$ cat src/rtl/program_loader_pkg.sv
// Shared constants and state encoding for the boot-time program loader.
package program_loader_pkg;

    localparam int         DEFAULT_ROM_ADDRESS_BITWIDTH = 14;
    localparam logic [7:0] LOADER_ACK                   = 8'h06;
    localparam logic [7:0] LOADER_NAK                   = 8'h15;
    localparam int         LOADER_HEADER_BYTES          = 4;

    typedef enum logic [2:0] {
        LOADER_STATE_IDLE     = 3'd0,
        LOADER_STATE_HEADER   = 3'd1,
        LOADER_STATE_PAYLOAD  = 3'd2,
        LOADER_STATE_CHECKSUM = 3'd3,
        LOADER_STATE_SEND_ACK = 3'd4,
        LOADER_STATE_SEND_NAK = 3'd5,
        LOADER_STATE_DONE     = 3'd6,
        LOADER_STATE_ERROR    = 3'd7
    } loader_state_e;

endpackage

$ cat src/rtl/program_loader_word_assembler.sv
// Shifts bytes into little-endian 32-bit words and keeps the payload XOR.
import program_loader_pkg::*;

module program_loader_word_assembler (
    input  logic        clk,
    input  logic        reset_n,
    input  logic        byte_en_i,
    input  logic        xor_en_i,
    input  logic [7:0]  byte_i,
    output logic [31:0] word_o,
    output logic        last_byte_o,
    output logic [7:0]  xor_o
);

    logic [23:0] word_q;
    logic [1:0]  cnt_q;
    logic [7:0]  xor_q;

    // Word including the byte on the input this cycle; complete when last_byte_o.
    assign word_o      = {byte_i, word_q};
    assign last_byte_o = (cnt_q == 2'(LOADER_HEADER_BYTES - 1));
    assign xor_o       = xor_q;

    // Byte shift-in, position counter and running checksum.
    always_ff @(posedge clk) begin
        if (!reset_n) begin
            word_q <= '0;
            cnt_q  <= '0;
            xor_q  <= '0;
        end else if (byte_en_i) begin
            word_q <= word_o[31:8];
            cnt_q  <= cnt_q + 2'd1;
            if (xor_en_i) xor_q <= xor_q ^ byte_i;
        end
    end

endmodule

$ cat src/rtl/program_loader.sv
// Boot loader: header/payload/checksum parser that writes the instruction ROM
// and keeps the CPU in reset until the image is verified.
import program_loader_pkg::*;

module program_loader #(
    parameter int ROM_ADDRESS_BITWIDTH = DEFAULT_ROM_ADDRESS_BITWIDTH
) (
    input  logic                            clk,
    input  logic                            reset_n,
    input  logic [7:0]                      rx_data,
    input  logic                            rx_valid,
    output logic                            rx_ready,
    output logic [7:0]                      tx_data,
    output logic                            tx_valid,
    input  logic                            tx_ready,
    output logic                            rom_wren,
    output logic [ROM_ADDRESS_BITWIDTH-1:0] rom_write_address,
    output logic [31:0]                     rom_write_data,
    output logic                            cpu_reset_n,
    output logic                            done,
    output logic                            error
);

    localparam int AW        = ROM_ADDRESS_BITWIDTH;
    localparam int MAX_WORDS = 2 ** (AW - 2);

    loader_state_e   state_q, state_d;
    logic [AW-2:0]   word_idx_q, word_idx_d;
    logic [AW-2:0]   word_total_q, word_total_d;
    logic            rom_wren_q;
    logic [AW-1:0]   rom_addr_q;
    logic [31:0]     rom_data_q;
    logic            tx_valid_q;
    logic [7:0]      tx_data_q;
    logic            wr_fire;
    logic            accept;
    logic            asm_en;
    logic            asm_xor_en;
    logic [31:0]     asm_word;
    logic            asm_last;
    logic [7:0]      asm_xor;

    assign rx_ready   = (state_q == LOADER_STATE_HEADER) || (state_q == LOADER_STATE_PAYLOAD) ||
                        (state_q == LOADER_STATE_CHECKSUM);
    assign accept     = rx_valid && rx_ready;
    assign asm_en     = accept && ((state_q == LOADER_STATE_HEADER) || (state_q == LOADER_STATE_PAYLOAD));
    assign asm_xor_en = (state_q == LOADER_STATE_PAYLOAD);

    program_loader_word_assembler u_asm (
        .clk         (clk),
        .reset_n     (reset_n),
        .byte_en_i   (asm_en),
        .xor_en_i    (asm_xor_en),
        .byte_i      (rx_data),
        .word_o      (asm_word),
        .last_byte_o (asm_last),
        .xor_o       (asm_xor)
    );

    // Next-state logic; header length is checked against capacity before any write.
    always_comb begin
        state_d      = state_q;
        word_idx_d   = word_idx_q;
        word_total_d = word_total_q;
        wr_fire      = 1'b0;
        unique case (state_q)
            LOADER_STATE_IDLE: state_d = LOADER_STATE_HEADER;
            LOADER_STATE_HEADER: begin
                if (accept && asm_last) begin
                    if (asm_word == 32'd0) begin
                        state_d = LOADER_STATE_CHECKSUM;
                    end else if (asm_word > 32'(MAX_WORDS)) begin
                        state_d = LOADER_STATE_SEND_NAK;
                    end else begin
                        word_total_d = asm_word[AW-2:0];
                        state_d      = LOADER_STATE_PAYLOAD;
                    end
                end
            end
            LOADER_STATE_PAYLOAD: begin
                if (accept && asm_last) begin
                    wr_fire    = 1'b1;
                    word_idx_d = word_idx_q + 1'b1;
                    if (word_idx_d == word_total_q) state_d = LOADER_STATE_CHECKSUM;
                end
            end
            LOADER_STATE_CHECKSUM: begin
                if (accept) state_d = (rx_data == asm_xor) ? LOADER_STATE_SEND_ACK : LOADER_STATE_SEND_NAK;
            end
            LOADER_STATE_SEND_ACK: if (tx_ready) state_d = LOADER_STATE_DONE;
            LOADER_STATE_SEND_NAK: if (tx_ready) state_d = LOADER_STATE_ERROR;
            default: state_d = state_q;
        endcase
    end

    // State, counters, ROM write register and TX status register.
    always_ff @(posedge clk) begin
        if (!reset_n) begin
            state_q      <= LOADER_STATE_IDLE;
            word_idx_q   <= '0;
            word_total_q <= '0;
            rom_wren_q   <= 1'b0;
            rom_addr_q   <= '0;
            rom_data_q   <= '0;
            tx_valid_q   <= 1'b0;
            tx_data_q    <= '0;
        end else begin
            state_q      <= state_d;
            word_idx_q   <= word_idx_d;
            word_total_q <= word_total_d;
            rom_wren_q   <= wr_fire;
            if (wr_fire) begin
                rom_addr_q <= {word_idx_q[AW-3:0], 2'b00};
                rom_data_q <= asm_word;
            end
            tx_valid_q <= (state_d == LOADER_STATE_SEND_ACK) || (state_d == LOADER_STATE_SEND_NAK);
            tx_data_q  <= (state_d == LOADER_STATE_SEND_ACK) ? LOADER_ACK :
                          (state_d == LOADER_STATE_SEND_NAK) ? LOADER_NAK : 8'h00;
        end
    end

    assign rom_wren          = rom_wren_q;
    assign rom_write_address = rom_addr_q;
    assign rom_write_data    = rom_data_q;
    assign tx_valid          = tx_valid_q;
    assign tx_data           = tx_data_q;
    assign cpu_reset_n       = (state_q == LOADER_STATE_DONE);
    assign done              = (state_q == LOADER_STATE_DONE);
    assign error             = (state_q == LOADER_STATE_ERROR);

endmodule

$ cat config.mk
export PLATFORM = asap7
export DESIGN_NAME = program_loader
export DESIGN_NICKNAME = d
export VERILOG_FILES = /design/src/rtl/program_loader_pkg.sv /design/src/rtl/program_loader_word_assembler.sv /design/src/rtl/program_loader.sv
export SDC_FILE = /design/constraint.sdc
export NUM_CORES = 1
export LEC_CHECK = 0
export ABC_CLOCK_PERIOD_IN_PS = 250
export BUFFER_PORTS_ARGS = -buffer_cell BUFx4_ASAP7_75t_R
export CORE_UTILIZATION = 25
export CORNER = BC
export CTS_BUF_LIST = BUFx8_ASAP7_75t_R
export CTS_CLUSTER_DIAMETER = 50
export CTS_CLUSTER_SIZE = 16
export DETAILED_ROUTE_END_ITERATION = 8
export GPL_ROUTABILITY_DRIVEN = 0
export PLACE_DENSITY_LB_ADDON = 0.1
export SYNTH_ARGS = -nofsm -noshare
export SYNTH_HDL_FRONTEND = slang
export SYNTH_SLANG_ARGS = --single-unit
$ cat constraint.sdc
# times in ps, capacitances in fF
create_clock -name clk -period 250 [get_ports clk]
set_input_delay 37.5 -clock clk [delete_from_list [all_inputs] [get_ports clk]]
set_output_delay 37.5 -clock clk [all_outputs]
set_load 5 [all_outputs]
==> results.cfg, run 1 <==
[clock_network]
clk_latency_ps = 45
cts.sinks = 111
cts_resized = 0
cts_buffers = 9
ctsHoldBuffers = 0
root_buffer = BUFx8
postCtsSetupBuffers = 0
htree_levels = 3
path_clk_slew_ps = 18
cts_buffer_depth = 2
cts_tree = done

[timing]
drv_slew = 0
setup_ws_ps = 18.7
fin_setup_tns_ps = 0
skew_ps = 3.79
max_slew.worst_pin.slew_ps = 98.4
setup_viol = 0
period_minus_slack_ps = 231
clock.fmax_ghz = 4.32
rsz0062_at_grt = no
slew_headroom_pct = 69.3
fin_crit_sh_pct = 92.5
final-hold-violation-count = 0

[global_routing]
grt_pass1_vias = 4805
overflow = 0
grt.total_usage_pct = 5.06
grt_first_pass_wirelength_um = 2470
grt_max_degree = 56

[pwr]
p_leak_nw = 58.2
swShare_pct = 25.7
power_frac_seq_pct = 56.1
power.density_nw_per_um2 = 14100
comb_power_share_pct = 7.3
clockPowerShare_pct = 36.6
vdd_drop_max_uv = 3720
p_int_mw = 0.916
power_switching_mw = 0.317

[die]
design.die.area_um2 = 381
io_pins = 72
initial_utilization_pct = 25.4
die_width_um = 19.5
num_rows = 64
die_h_um = 19.5
coreArea_um2 = 301

[place]
dpl.hpwl_um = 1130
port_buffers = 65
dp.cells = 758
place_ws_ps = 18.4

[worst_setup_path]
crit_path_max_fanout = 39
max_stage_delay_ps = 46
cp.required_ps = 286
crit_path_top_delay_cell = OR5x2
r2r_end = rom_write_data[14]
cp_top_family = buffers and inverters
path_buf_inv = 3
crit_chain = INVx1 -> OR5x2 -> BUFx6f -> BUFx6f -> NAND2x1 -> OA211x2
rrSetupSlack_ps = 19
path_class = reg2reg
timing.rr.start = state_q[0]
endpoint_kind = register
cp_data_arrival_time_ps = 267
cp-start-kind = register
reg2reg_depth = 6
crit_path_frequent_cell = BUFx6f

[detailed_routing]
via_per_inst = 6.51
wire_per_inst_um = 2.01
drt_wl_total_um = 1560
drc_errors = 0
vias = 5038
drt-initial-drc-count = 129
first_pass_iters = 4
ant_nets = 0

[final_layout]
final_cell_count_no_fill = 774
area_delta_synth_final_pct = 13.8
utilization_pct = 28.9
nets = 653
diodes = 0
drive_gt1_share_pct = 36.5

[hold_path]
worstHoldPathType = in2reg
hp-start = rx_data[3]
min_to = rom_write_data[27]
holdPathStages = 2

[logic_synthesis]
ys_async_sr_fraction_pct = 0
ys_ff_latch = 111
ys_types = 31
synth_area_um2 = 76.7
yosysWarnings = 1
synthCells = 597
synth-seq-area-share_pct = 42.2
synth-main-ff-cell = DFFHQNx1
avgSynthCellArea_um2 = 0.128

[run]
drv_cap = 0

[run_status]
status = finished, final reports clean
==> power groups by stage <==
stage | Combinational [mW] | Clock, mW | Sequential [mW]
2_1_floorplan | 0.0742 | 0 | 0.713
3_3_place_gp | 0.0907 | 0 | 0.715
3_5_place_dp | 0.0911 | 0 | 0.715
4_1_cts | 0.0913 | 0.461 | 0.692
5_1_grt | 0.0957 | 0.477 | 0.691
6_report | 0.0901 | 0.451 | 0.691
==> stage by stage <==
stage / power (mW) / hold slack (ps) / cell area [µm²]
5_1_grt: 1.26 / 19.6 / 87.2
4_1_cts: 1.24 / 21.0 / 87.2
3_5_place_dp: 0.806 / 50.8 / 84.7
2_1_floorplan: 0.788 / 40.1 / 76.9
3_3_place_gp: 0.806 / 50.6 / 84.7
6_report: 1.23 / 22.2 / 87.2
==> layout by cell type (no fill, tap or decap) <==
| cell | count |
|---|---|
| OR2x2 | 8 |
| INVx6 | 1 |
| NOR3x1 | 1 |
| BUFx8 | 10 |
| INVx1 | 98 |
| TIELOx1 | 6 |
| XOR2x2 | 15 |
| AND2x2 | 6 |
| OA211x2 | 82 |
| OAI21x1 | 9 |
| AND3x1 | 27 |
| OR3x1 | 15 |
| AO21x1 | 2 |
| AND5x1 | 3 |
| CKINVDCx6p67 | 1 |
| AOI211x1 | 2 |
| INVx2 | 1 |
| AND4x1 | 11 |
| XNOR2x1 | 1 |
| OR5x2 | 1 |
| XNOR2x2 | 13 |
| BUFx6f | 5 |
| AOI21x1 | 9 |
| OR4x1 | 13 |
| AO22x1 | 1 |
| NAND3x1 | 4 |
| AND2x4 | 1 |
| BUFx3 | 9 |
| NAND2x1 | 84 |
| OA22x2 | 1 |
| INVx3 | 3 |
| OR5x1 | 4 |
| DFFHQNx1 | 111 |
| NOR2x1 | 9 |
| OA21x2 | 14 |
| BUFx4 | 65 |
==> metal layers <==
layer | up-vias | GRT usage [%] | routed length (µm)
M7 | - | 0 | 0
M6 | 0 | 0 | 0
M5 | 0 | 1.28 | 36
M4 | 46 | 1.79 | 85
M3 | 176 | 10.0 | 760
M2 | 2767 | 11.5 | 675
M1 | 2049 | - | -
==> area by class of cell <==
class / count / area [µm²]
inverters: 98 / 4.29
clock buffers: 10 / 1.75
clock inverters: 6 / 0.744
flip-flops and latches: 111 / 32.4
fillers: 1392 / 214
multi-input cells: 336 / 35.9
well taps: 128 / 3.73
repair buffers: 79 / 8.15
tie cells: 6 / 0.262
==> Yosys cell counts (5+ instances only) <==
| master | instances | area, µm² |
|---|---|---|
| XNOR2x2 | 13 | 2.08 |
| NOR2x1 | 9 | 0.787 |
| AOI21x1 | 9 | 1.05 |
| OAI21x1 | 9 | 1.05 |
| AND4x1 | 11 | 1.12 |
| XOR2x2 | 15 | 2.41 |
| INVx1 | 98 | 4.29 |
| OA211x2 | 82 | 9.56 |
| BUFx2 | 43 | 3.13 |
| DFFHQNx1 | 111 | 32.4 |
| NAND2x1 | 84 | 7.35 |
| AND3x1 | 27 | 2.36 |
| OR2x2 | 8 | 0.700 |
| OR4x1 | 13 | 1.33 |
| OR3x1 | 15 | 1.31 |
| OA21x2 | 14 | 1.43 |
| AND2x2 | 6 | 0.525 |
| OR5x1 | 5 | 0.583 |
==> worst max-delay path by stage <==
stage / start / to / slack (ps) / cells after the start
after floorplan: word_idx_q[1] / word_idx_q[12] / 24 / 9
after global placement: rx_valid / rom_write_data[15] / 20 / 7
after detailed placement: rx_valid / rom_write_data[14] / 18 / 7
after CTS: word_idx_q[1] / state_q[0] / 26 / 6
after global routing: state_q[0] / rom_write_data[14] / 12 / 6
final: state_q[0] / rom_write_data[14] / 19 / 6
==> state kept, by name, indices dropped and copies added, names as in the netlist, 3 cells and up <==
signal             count
rom_write_address     12
word_total_q          13
rom_write_data        32
state_q                3
word_idx_q            13
u_asm.word_q          24
u_asm.xor_o            8
==> kinds of logic (layout without fill, tap and decap cells) <==
logic type	Yosys count	after routing	synth area share, %
AO/OA/AOI/OAI	120	120	18.1
XOR/XNOR	29	29	6.09
buffers and inverters	149	193	10.9
flip-flops	111	111	42.2
other	1	6	0.0571
AND/OR/NAND/NOR	187	187	22.7
(Power assumes the default switching activity.)
==> inputs of run 2 (changes only) <==
--- a/config.mk
+++ b/config.mk
@@ -15,6 +15,7 @@
 export DETAILED_ROUTE_END_ITERATION = 8
 export GPL_ROUTABILITY_DRIVEN = 0
 export PLACE_DENSITY_LB_ADDON = 0.1
+export SETUP_SLACK_MARGIN = 50.0
 export SYNTH_ARGS = -nofsm -noshare
 export SYNTH_HDL_FRONTEND = slang
 export SYNTH_SLANG_ARGS = --single-unit
==> run 2 against run 1 <==
Net effect:
- sequential power about the same
- critical path depth did not move
- clock power fell by 10%
- via count rose by 6.1%
- sequential share of layout area fell by 1.9 points
- non-clock buffer count rose by 43
- combinational power is 17% higher
- register-to-register slack improved by 19 ps
- worst setup slack better by 19 ps
- count of clock-buffer cells in the layout stayed put
- utilization up 1.7 points
==> results.cfg, run 2 (synthesis results as in run 1) <==
[run_status]
status = finished, final reports clean

[timing]
setup_viol = 0
drv_slew = 0
rsz0062_at_grt = yes
fin_crit_sh_pct = 84.7
period_minus_slack_ps = 212
clock.fmax_ghz = 4.72
slew_headroom_pct = 69.6
fin_setup_tns_ps = 0
setup_ws_ps = 38.1
max_slew.worst_pin.slew_ps = 97.1
skew_ps = 3.67
final-hold-violation-count = 0

[worst_setup_path]
endpoint_kind = register
path_class = reg2reg
crit_chain = OR5x2 -> BUFx6f -> AO21x1 -> OR5x1 -> OR5x1 -> OAI21x1
cp.required_ps = 285
max_stage_delay_ps = 49
crit_path_top_delay_cell = OR5x2
cp-start-kind = register
crit_path_frequent_cell = OR5x1
cp_data_arrival_time_ps = 246
crit_path_max_fanout = 5

[clock_network]
cts_tree = done
cts_buffer_depth = 2
path_clk_slew_ps = 19
ctsHoldBuffers = 0
clk_latency_ps = 44
cts_buffers = 9
htree_levels = 3
root_buffer = BUFx8
cts.sinks = 111

[pwr]
swShare_pct = 23.9
power_switching_mw = 0.287
p_total_mw = 1.20
p_leak_nw = 67.1
comb_power_share_pct = 8.7
clockPowerShare_pct = 33.8
vdd_drop_max_uv = 3740
power_frac_seq_pct = 57.5
p_int_mw = 0.913
power.density_nw_per_um2 = 13000

[global_routing]
overflow = 0
grt_pass1_vias = 5018
grt.total_usage_pct = 5.37
grt_max_degree = 62
grt_first_pass_wirelength_um = 2610

[run]
drv_cap = 0

[final_layout]
final_cell_count_no_fill = 813
layout_common_cells = DFFHQNx1, INVx1, OA211x2
drive_gt1_share_pct = 43.4
utilization_pct = 30.6
area_delta_synth_final_pct = 20.3
diodes = 0
nets = 696
largest_reg_flops = 32
layout_commonest_cell = DFFHQNx1
n_fill_cell = 1430

[detailed_routing]
ant_nets = 0
dr_wl_m4_um = 91
first_pass_iters = 4
drt_wl_total_um = 1730
m3_length_um = 865
wire_per_inst_um = 2.13
vias = 5344
drc_errors = 0
via_per_inst = 6.57
drt-initial-drc-count = 149
m2Wirelength_um = 734

[die]
initial_utilization_pct = 25.4
design.die.area_um2 = 381
die_h_um = 19.5
die_width_um = 19.5
coreArea_um2 = 301
io_pins = 72
num_rows = 64

[place]
place_ws_ps = 25.8
port_buffers = 65
dpl.hpwl_um = 1170
dp.cells = 758

[hold_path]
worstHoldPathType = in2reg
-- run 2: changes by cell type in the layout (fill, tap and decap cells not counted), sizes merged --
cell     before  now
BUF          89  132
INV         103  100
CKINVDC       1    0
-- run 2: stage by stage --
step / hold slack (ps) / area (µm²)
3_5_place_dp: 52.2 / 84.9
6_report: 21.8 / 92.3
3_3_place_gp: 51.6 / 84.9
2_1_floorplan: 40.1 / 77.3
5_1_grt: 20.3 / 92.3
4_1_cts: 21.5 / 89.8
-- run 2: layer usage --
layer | global-route usage [%] | up-vias | part of all wire [%]
M7 | 0 | - | 0
M4 | 1.68 | 46 | 5.3
M6 | 0 | 0 | 0
M2 | 11.9 | 2973 | 42
M1 | - | 2131 | -
M5 | 1.38 | 0 | 2.4
M3 | 11.1 | 194 | 50
-- run 2: power by group through the flow --
stage / sequential, mW / combinational (mW) / clock [mW]
2_1_floorplan: 0.714 / 0.0749 / 0
3_3_place_gp: 0.716 / 0.0908 / 0
3_5_place_dp: 0.716 / 0.0910 / 0
4_1_cts: 0.691 / 0.103 / 0.417
5_1_grt: 0.690 / 0.110 / 0.433
6_report: 0.690 / 0.105 / 0.406
-- run 2: area by class of cell --
cell class	count	area [µm²]	share of cell area (%)
clock buffers	10	1.75	1.90
repair buffers	122	12.9	14.0
multi-input cells	336	36.7	39.8
well taps	128	3.73	4.05
inverters	98	4.39	4.76
clock inverters	2	0.131	0.142
flip-flops and latches	111	32.4	35.2
tie cells	6	0.262	0.284
-- run 2: critical path, delay by kind of cell, from the launching register on --
| kind | cells | cell delay [ps] |
|---|---|---|
| buffers and inverters | 1 | 17 |
| AOI/OAI and AO/OA | 2 | 25 |
| DFF | 1 | 49 |
| and+or+nand+nor | 3 | 113 |
-- run 2: timing repair --
item | in CTS | in global routing
setup buffers | 26 | 12
cloned | 2 | 3
pin swaps | 12 | 11
resized for setup | 16 | 20
endpoints found under the setup margin | 42 | 50
-- run 2: final timing paths --
path / startpoint / end / slack, ps / depth (start not counted)
hold reg to reg: word_total_q[12] / word_total_q[12] / 52 / 2
hold / removal: rx_data[2] / rom_write_data[26] / 22 / 2
setup reg to reg: state_q[1] / state_q[0] / 38 / 6
setup / recovery: state_q[1] / state_q[0] / 38 / 6
